--- config.mk ---
export PLATFORM = asap7
export DESIGN_NAME = instruction_fetch_unit_flat
export DESIGN_NICKNAME = d
export VERILOG_FILES = /design/src/rtl/instruction_fetch_unit_pkg.sv /design/src/rtl/instruction_fetch_unit_if.sv /design/src/rtl/instruction_fetch_unit_timeout.sv /design/src/rtl/instruction_fetch_unit.sv /design/src/flat_wrapper.sv
export SDC_FILE = /design/constraint.sdc
export NUM_CORES = 1
export LEC_CHECK = 0
export BUFFER_PORTS_ARGS = -buffer_cell BUFx2_ASAP7_75t_R
export CAP_MARGIN = 20
export CORE_AREA = 1 1 8.9 7.6
export CORNER = BC
export DETAILED_ROUTE_END_ITERATION = 10
export DIE_AREA = 0 0 9.9 8.6
export PLACE_DENSITY = 0.77
export SLEW_MARGIN = 20
export SYNTH_ARGS = -nofsm -noshare
export SYNTH_HDL_FRONTEND = slang
export SYNTH_SLANG_ARGS = --single-unit
--- constraint.sdc ---
# times in ps, capacitances in fF
create_clock -name clock -period 359 [get_ports clock]
set_clock_uncertainty 10 [all_clocks]
set_input_delay 17.95 -clock clock [delete_from_list [all_inputs] [get_ports clock]]
set_output_delay 17.95 -clock clock [all_outputs]
set_load 5 [all_outputs]
--- src/rtl/instruction_fetch_unit_pkg.sv ---
// Shared FSM encodings and default widths for the fetch unit and the program counter.
package instruction_fetch_unit_pkg;

  localparam int DEFAULT_DATA_SIZE  = 16;
  localparam int DEFAULT_INSTR_SIZE = 16;
  localparam int STATE_W            = 2;

  typedef enum logic [STATE_W-1:0] {
    IDLE  = 2'd0,
    ISSUE = 2'd1,
    REQ   = 2'd2,
    HOLD  = 2'd3
  } fetch_state_t;

endpackage

--- src/rtl/instruction_fetch_unit_if.sv ---
// Memory read bus and decode handshake of the fetch unit; master = fetch unit, slave = memory/decode side.
interface instruction_fetch_unit_if
  import instruction_fetch_unit_pkg::*;
#(
  parameter int DATA_SIZE  = DEFAULT_DATA_SIZE,
  parameter int INSTR_SIZE = DEFAULT_INSTR_SIZE
) ();

  logic                  mem_req;
  logic [DATA_SIZE-1:0]  mem_addr;
  logic                  mem_ack;
  logic [INSTR_SIZE-1:0] mem_rdata;
  logic [INSTR_SIZE-1:0] instr;
  logic                  instr_valid;
  logic                  instr_ready;

  modport master (
    output mem_req, mem_addr, instr, instr_valid,
    input  mem_ack, mem_rdata, instr_ready
  );

  modport slave (
    input  mem_req, mem_addr, instr, instr_valid,
    output mem_ack, mem_rdata, instr_ready
  );

endinterface

--- src/rtl/instruction_fetch_unit_timeout.sv ---
// REQ-phase watchdog for the fetch unit; only compiled when FETCH_TIMEOUT_EN is defined.
`ifdef FETCH_TIMEOUT_EN
module fetch_timeout_counter #(
  parameter int TIMEOUT_CYCLES = 255
) (
  input  logic clock,
  input  logic reset_n,
  input  logic clear,
  input  logic run,
  input  logic ack,
  output logic expired
);

  localparam int              CNT_W = (TIMEOUT_CYCLES < 2) ? 1 : $clog2(TIMEOUT_CYCLES);
  localparam logic [CNT_W-1:0] LAST = CNT_W'(TIMEOUT_CYCLES - 1);

  logic [CNT_W-1:0] count;

  // Saturates at LAST so the REQ phase lasts exactly TIMEOUT_CYCLES cycles before expiry.
  always_ff @(posedge clock or negedge reset_n) begin
    if (!reset_n) begin
      count <= '0;
    end else if (clear) begin
      count <= '0;
    end else if (run && !ack && (count != LAST)) begin
      count <= count + CNT_W'(1);
    end
  end

  assign expired = run && !ack && (count == LAST);

endmodule
`endif

--- src/rtl/instruction_fetch_unit.sv ---
// Single-outstanding instruction fetch stage between program counter and decode.
// Optional REQ timeout with sticky fetch_err is enabled by defining FETCH_TIMEOUT_EN.
module instruction_fetch_unit
  import instruction_fetch_unit_pkg::*;
#(
  parameter int DATA_SIZE      = DEFAULT_DATA_SIZE,
  parameter int INSTR_SIZE     = DEFAULT_INSTR_SIZE,
  parameter int TIMEOUT_CYCLES = 255
) (
  input  logic                 clock,
  input  logic                 reset_n,
  input  logic                 fetch_en,
  input  logic [DATA_SIZE-1:0] pc,
  output logic                 pc_inc,
  input  logic                 flush,
  output logic                 fetch_err,
  instruction_fetch_unit_if.master bus
);

  fetch_state_t          state;
  fetch_state_t          state_d;
  logic [DATA_SIZE-1:0]  addr_q;
  logic [INSTR_SIZE-1:0] instr_q;
  logic                  instr_valid_q;
  logic                  discard_q;
  logic                  req_active;

  logic                  load_addr;
  logic                  capture;
  logic                  drop_valid;
  logic                  set_discard;
  logic                  clear_discard;
  logic                  timeout_hit;
  logic                  err_block;

`ifdef FETCH_TIMEOUT_EN
  logic fetch_err_q;

  fetch_timeout_counter #(
    .TIMEOUT_CYCLES (TIMEOUT_CYCLES)
  ) u_timeout (
    .clock   (clock),
    .reset_n (reset_n),
    .clear   (state == ISSUE),
    .run     (state == REQ),
    .ack     (bus.mem_ack),
    .expired (timeout_hit)
  );

  // A timeout in the same cycle as a flush still leaves the error set.
  always_ff @(posedge clock or negedge reset_n) begin
    if (!reset_n) begin
      fetch_err_q <= 1'b0;
    end else if (timeout_hit) begin
      fetch_err_q <= 1'b1;
    end else if (flush) begin
      fetch_err_q <= 1'b0;
    end
  end

  assign fetch_err = fetch_err_q;
  assign err_block = fetch_err_q;
`else
  logic unused_timeout_cfg;
  assign unused_timeout_cfg = (TIMEOUT_CYCLES > 0);
  assign timeout_hit        = 1'b0;
  assign fetch_err          = 1'b0;
  assign err_block          = 1'b0;
`endif

  always_ff @(posedge clock or negedge reset_n) begin
    if (!reset_n) begin
      state <= IDLE;
    end else begin
      state <= state_d;
    end
  end

  always_comb begin
    state_d       = state;
    pc_inc        = 1'b0;
    load_addr     = 1'b0;
    capture       = 1'b0;
    drop_valid    = 1'b0;
    set_discard   = 1'b0;
    clear_discard = 1'b0;
    case (state)
      IDLE: begin
        if (fetch_en && !err_block) state_d = ISSUE;
      end
      ISSUE: begin
        load_addr = 1'b1;
        state_d   = REQ;
      end
      REQ: begin
        // The memory transaction always completes; a redirect only poisons its data.
        if (bus.mem_ack) begin
          if (discard_q || flush) begin
            clear_discard = 1'b1;
            state_d       = ISSUE;
          end else begin
            capture = 1'b1;
            pc_inc  = 1'b1;
            state_d = HOLD;
          end
        end else if (timeout_hit) begin
          clear_discard = 1'b1;
          state_d       = IDLE;
        end else if (flush) begin
          set_discard = 1'b1;
        end
      end
      HOLD: begin
        if (flush) begin
          drop_valid = 1'b1;
          state_d    = ISSUE;
        end else if (bus.instr_ready) begin
          drop_valid = 1'b1;
          state_d    = fetch_en ? ISSUE : IDLE;
        end
      end
      default: state_d = IDLE;
    endcase
  end

  always_ff @(posedge clock or negedge reset_n) begin
    if (!reset_n) begin
      addr_q        <= '0;
      instr_q       <= '0;
      instr_valid_q <= 1'b0;
      discard_q     <= 1'b0;
    end else begin
      if (load_addr) addr_q <= pc;
      if (capture) begin
        instr_q       <= bus.mem_rdata;
        instr_valid_q <= 1'b1;
      end else if (drop_valid) begin
        instr_valid_q <= 1'b0;
      end
      if (clear_discard) begin
        discard_q <= 1'b0;
      end else if (set_discard) begin
        discard_q <= 1'b1;
      end
    end
  end

  assign req_active      = (state == REQ);
  assign bus.mem_req     = req_active;
  assign bus.mem_addr    = req_active ? addr_q : '0;
  assign bus.instr       = instr_q;
  assign bus.instr_valid = instr_valid_q;

endmodule

--- src/flat_wrapper.sv ---
// flat-port wrapper written by rule: the top's interface ports become plain ports
module instruction_fetch_unit_flat import instruction_fetch_unit_pkg::*;
#(
  parameter int DATA_SIZE      = DEFAULT_DATA_SIZE,
  parameter int INSTR_SIZE     = DEFAULT_INSTR_SIZE,
  parameter int TIMEOUT_CYCLES = 255
)
  (clock, reset_n, fetch_en, pc, pc_inc, flush, fetch_err, bus_mem_req, bus_mem_addr, bus_instr, bus_instr_valid, bus_mem_ack, bus_mem_rdata, bus_instr_ready);
  instruction_fetch_unit_if #(.DATA_SIZE(DATA_SIZE), .INSTR_SIZE(INSTR_SIZE)) bus_i ();
  input  logic clock;
  input  logic reset_n;
  input  logic fetch_en;
  input  logic [DATA_SIZE-1:0] pc;
  output logic pc_inc;
  input  logic flush;
  output logic fetch_err;
  output wire logic [$bits(bus_i.mem_req)-1:0] bus_mem_req;
  output wire logic [$bits(bus_i.mem_addr)-1:0] bus_mem_addr;
  output wire logic [$bits(bus_i.instr)-1:0] bus_instr;
  output wire logic [$bits(bus_i.instr_valid)-1:0] bus_instr_valid;
  input wire logic [$bits(bus_i.mem_ack)-1:0] bus_mem_ack;
  input wire logic [$bits(bus_i.mem_rdata)-1:0] bus_mem_rdata;
  input wire logic [$bits(bus_i.instr_ready)-1:0] bus_instr_ready;
  assign bus_mem_req = bus_i.mem_req;
  assign bus_mem_addr = bus_i.mem_addr;
  assign bus_instr = bus_i.instr;
  assign bus_instr_valid = bus_i.instr_valid;
  assign bus_i.mem_ack = bus_mem_ack;
  assign bus_i.mem_rdata = bus_mem_rdata;
  assign bus_i.instr_ready = bus_instr_ready;
  instruction_fetch_unit #(.DATA_SIZE(DATA_SIZE), .INSTR_SIZE(INSTR_SIZE), .TIMEOUT_CYCLES(TIMEOUT_CYCLES)) u_core (.clock(clock), .reset_n(reset_n), .fetch_en(fetch_en), .pc(pc), .pc_inc(pc_inc), .flush(flush), .fetch_err(fetch_err), .bus(bus_i));
endmodule
==> results of run 1 <==
==> critical path, delay by kind of cell (launching register included) <==
family	cells	cell delay (ps)
DFF	1	61
buffers and inverters	3	68
and+or+nand+nor	1	69
==> cells in the final DEF (no fill, tap or decap) <==
master | netlist | final
AND2x2 | 17 | 17
AND3x1 | 1 | 1
AO21x1 | 25 | 25
AO21x2 | 9 | 9
BUFx2 | 6 | 146
DFFASRHQNx1 | 36 | 36
INVx1 | 22 | 22
INVx2 | 1 | 1
INVx4 | 1 | 1
NAND2x1 | 2 | 2
NOR2x1 | 32 | 32
OA211x2 | 1 | 1
OA21x2 | 2 | 2
OA22x2 | 1 | 1
OAI22x1 | 1 | 1
OR4x1 | 1 | 1
OR5x1 | 1 | 1
TIEHIx1 | 1 | 36
TIELOx1 | 1 | 1
==> metrics by stage <==
step	util (%)	instances	total power [µW]	setup WS, ps	cell area [µm²]
5_1_grt	72.73	384	840.0	85.25	36.90
3_5_place_dp	62.10	310	733.6	136.3	31.51
3_3_place_gp	62.10	310	729.6	139.8	31.51
6_report	72.73	384	813.8	93.17	36.90
2_1_floorplan	-	199	648.0	175.0	25.82
4_1_cts	72.73	384	813.8	92.77	36.90
==> sequential cells by signal, indices dropped and copies added (netlist names) <==
register and count:
u_core.addr_q 16, u_core.bus.instr 16, u_core.state 2, u_core.bus.instr_valid 1, u_core.discard_q 1
==> cell families after synthesis <==
family	Yosys count	share of synthesized area (%)
and+or+nand+nor	54	19.63
AOI/OAI and AO/OA	39	15.31
DFF	36	56.18
buffers and inverters	33	8.523
other	2	0.3601
==> final timing paths <==
check,start,endpoint,slack (ps),cells after the start
worst min register to register,u_core.bus.instr_valid,u_core.bus.instr_valid,38,2
worst min-delay path,reset_n,u_core.bus.instr[12],0.2,2
max in group asynchronous,reset_n,u_core.addr_q[3],316,2
worst max-delay path,u_core.state[0],pc_inc,93,4
worst max register to register,u_core.state[0],u_core.bus.instr[2],140,4
min in group clock,flush,u_core.discard_q,2,3
==> metal layers <==
layer | vias to the layer above | GRT usage [%] | share of wire [%]
M5 | 0 | 5.801 | 10
M6 | 0 | 0 | 0
M1 | 812 | - | -
M2 | 1050 | 14.24 | 31
M4 | 62 | 2.872 | 9.5
M7 | - | 0 | 0
M3 | 136 | 15.79 | 49
==> power by group <==
group	internal (µW)	switching, µW
Clock	19.0	43.1
Combinational	204	248
Sequential	253	46.7
Total	476	338
==> timing repair <==
| action | in CTS | in global routing |
|---|---|---|
| hold buffers | 69 | 0 |
| setup endpoints to repair | 0 | 0 |
| setup buffers | 0 | 0 |
| endpoints found under the hold margin | 71 | 0 |
==> cell type report <==
type / instances / area [µm²]
tie cells: 37 / 1.618
multi-input cells: 93 / 8.486
repair buffers: 141 / 10.28
flip-flops and latches: 36 / 13.65
fillers: 292 / 13.84
well taps: 48 / 1.400
clock buffers: 5 / 0.3645
inverters: 24 / 1.108
==> Yosys cell counts (2+ instances only) <==
cell type / number
NOR2x1: 32
BUFx2: 6
NAND2x1: 2
AND2x2: 17
AO21x2: 9
INVx1: 22
OA21x2: 2
AO21x1: 25
DFFASRHQNx1: 36
==> run metrics, run 1 <==
M4 WL=49 µm; sequential fraction of the synthesis area=56.18%; clock latency on the worst-skew pair=36 ps; LEAKAGE=0.01659 µW; n_diodes=0; GRT Resource Usage Total=under 10%; Mapped Area=24.29 µm²; routability cong.=around 0.52; cell taking the most area after synthesis=DFFASRHQNx1; clk sinks=36; DP HPWL=roughly 350 µm; asr flop ratio synth=between 90% and 100%; Max Clock Freq=3762 MHz; Slew HR=about 50%; hold crit path type=primary input to async pin; wire per inst=about 1.3 µm; largest cells by area after synthesis=DFFASRHQNx1 (56%), NOR2x1 (12%), AO21x1 (9.0%); pwr/cell area=22050 nW/µm²; Die Wd=between 9 and 10 µm; IO buf count=72; maximum root-to-sink buffer count=2; Site Rows=24; vias in the first global route=between 2000 and 2500; post-route DRC violation count=0; Iter 0 DRT Violations=68; Routed WL=514 µm; DR WL M3=253 µm; Max Cap Violations=0; status=completed; nets=376; Ports=74; Post-synth top flop=DFFASRHQNx1; Hold Fails Final Rpt=0; Syn. warnings=1; Worst Path Arrival=238 ps; Core ar.=50.74 µm²; Mapped Cells=164; Post-Syn Area per Cell=0.1481 µm²; VDD IR max=0.004107 V; top-area cell type share of the netlist area=56.18%; endpoints failing setup=0; hold_ws=0.1760 ps; final worst path period share=74.05%; Area Growth Syn to Fin=51.92%; H-tree depth=2; Vias=approximately 2000; first-pass GRT wire length=860 µm; WL M2=about 160 µm; share of cells above drive strength 1=52.98%; pin count of the biggest net entering global routing=37; GRT overflow=0; CTS Root Cell=BUFx2; Worst Path Required=331 ps; post_cts resized=0; CTS tree=built; kind of critical path=flop to output pin; crit end category=output pin; number of buffers created by CTS=5; unrepaired setup endpoints after global routing=false; fin crit period=265.8 ps; Yosys cell types=22; slowest CP cell=OR5x1; Worst-path clk slew=21 ps; setup TNS=0 ps; Max Slew Vio Count=0; number of vias per cell=5.365; synthesized flop and latch total=36; Routed Antenna Nets=0; Slew @ Worst Pin=157.0 ps; Die Area=85.14 µm²; Starting Density=47.87%; CP peak stage delay=69 ps; CP startpoint kind=flop; critical path, cell by cell=INVx2 -> OR5x1 -> INVx4 -> BUFx2; die height=8.600 µm; First-pass DRT Iterations=4; Max FO, Critical Path=18
Power figures use the tool's default switching activity.
==> run 2: changes to the inputs <==
Clock period 359 ps to 245 ps, I/O delays scaled along.
==> run 2 against run 1 <==
Flip-flop and latch count unchanged; largest power group unchanged; die area unchanged; routed wire length up 5.4%; setup slack worse by 73 ps; non-clock buffer count up 33; via count up 5.7%; sequential share of layout area down 2.3 points; clock power up 48%; hold slack better by 2.1 ps.
==> run metrics, run 2 (synthesis results as in run 1) <==
post_cts resized=0; number of vias per cell=5.221; commonest non-fill, non-tap cell in the layout=BUFx2; Hold Fails Final Rpt=0; Area Growth Syn to Fin=62.01%; CP startpoint kind=flop; most frequent cells in the layout=BUFx2 (176), DFFASRHQNx1 (36), TIEHIx1 (36); reg2reg start=u_core.state[0]; maximum root-to-sink buffer count=2; GRT overflow=0; clock latency on the worst-skew pair=36 ps; PnR worst setup slack=19.87 ps; Setup Buffers After CTS=0; Max Slew Vio Count=0; hold path start=bus_mem_rdata[4]; Die Area=85.14 µm²; Slew @ Worst Pin=114.4 ps; Die Wd=between 9 and 10 µm; wire per inst=1.300 µm; Max Cap Violations=0; first-pass GRT wire length=just over 900 µm; Max Clock Freq=4442 MHz; nets=409; Worst Path Arrival=203 ps; Routed Antenna Nets=0; IO buf count=72; Site Rows=24; Worst Path Required=223 ps; clk sinks=36; Starting Density=between 40% and 50%; CTS Root Cell=BUFx2; n_diodes=0; GRT Resource Usage Total=8.251%; share of cells above drive strength 1=between 50% and 60%; number of buffers created by CTS=5; unrepaired setup endpoints after global routing=false; hold crit path type=primary input to flop; fin crit period=225.1 ps; vias in the first global route=around 2200; VDD IR max=slightly below 0.008 V; Ports=74; Slew HR=64.24%; pwr/cell area=32890 nW/µm²; LEAKAGE=approximately 0.018 µW; die height=about 8.6 µm; Vias=2177; Routed WL=542 µm; Core ar.=a little over 50 µm²; H-tree depth=2; setup TNS=0 ps; routability cong.=0.5205; Post-Place Setup Slack=60.13 ps; status=completed; Max FO, Critical Path=15; kind of critical path=flop to output pin; post-route DRC violation count=0; Worst-path clk slew=slightly above 20 ps; critical path launch point=u_core.state[1]; CTS tree=built; crit end category=output pin; final worst path period share=between 90% and 100%; DP HPWL=between 300 and 400 µm; Iter 0 DRT Violations=50; hold buffers post-CTS=96; endpoints failing setup=0; First-pass DRT Iterations=4; pin count of the biggest net entering global routing=37
-- run 2: cell count changes in the layout (fill, tap and decap cells not counted) --
| cell | delta |
|---|---|
| BUFx2 | +30 |
| BUFx3 | +3 |
-- run 2: area by class of cell --
| class | count | area (µm²) |
|---|---|---|
| Timing Repair Buffer | 174 | 12.73 |
| Inverter | 24 | 1.108 |
| Clock buffer | 5 | 0.3645 |
| Sequential cell | 36 | 13.65 |
| Tap cell | 48 | 1.400 |
| Fill cell | 255 | 11.39 |
| Tie cell | 37 | 1.618 |
| Multi-Input combinational cell | 93 | 8.486 |
-- run 2: worst max-delay path: stages, from the launching register on --
cell and delay (ps):
DFFASRHQNx1 48, INVx1 16, NAND2x1 28, BUFx3 34, NOR2x1 12, BUFx2 21
-- run 2: metal layers --
layer,track usage (%),part of all wire [%],wire length (µm)
M2,15.28,30,165
M3,17.18,53,286
M4,2.968,8.3,45
M5,4.916,8.3,45
M6,0,0,0
M7,0,0,0
-- run 2: worst paths after layout --
kind / slack, ps / end / cells past startpoint
worst max-delay path: 20 / bus_mem_addr[10] / 5
worst min-delay path: 2 / u_core.bus.instr[4] / 4
worst max register to register: 49 / u_core.bus.instr[8] / 5
worst min register to register: 37 / u_core.bus.instr_valid / 2
max in group asynchronous: 196 / u_core.bus.instr[3] / 3
min in group asynchronous: 5 / u_core.bus.instr[8] / 3
-- run 2: per-stage QoR --
step                      instances  area [µm²]  hold WS [ps]  power, µW  util, %
final                           417       39.35         2.239       1294    77.56
after global routing            417       39.35        0.1485       1336    77.56
after CTS                       414       39.13        0.4576       1292    77.13
after detailed placement        313       31.77         17.07       1081    62.61
after global placement          313       31.77         16.94       1075    62.61
after floorplan                 199       25.82        -14.65      949.5        -
-- run 2: power breakdown --
| part | switching, µW | leakage, µW | internal, µW |
|---|---|---|---|
| registers | 64.3 | 0.00410 | 370 |
| logic | 393 | 0.0139 | 375 |
| clock network | 63.8 | 0.000217 | 27.8 |
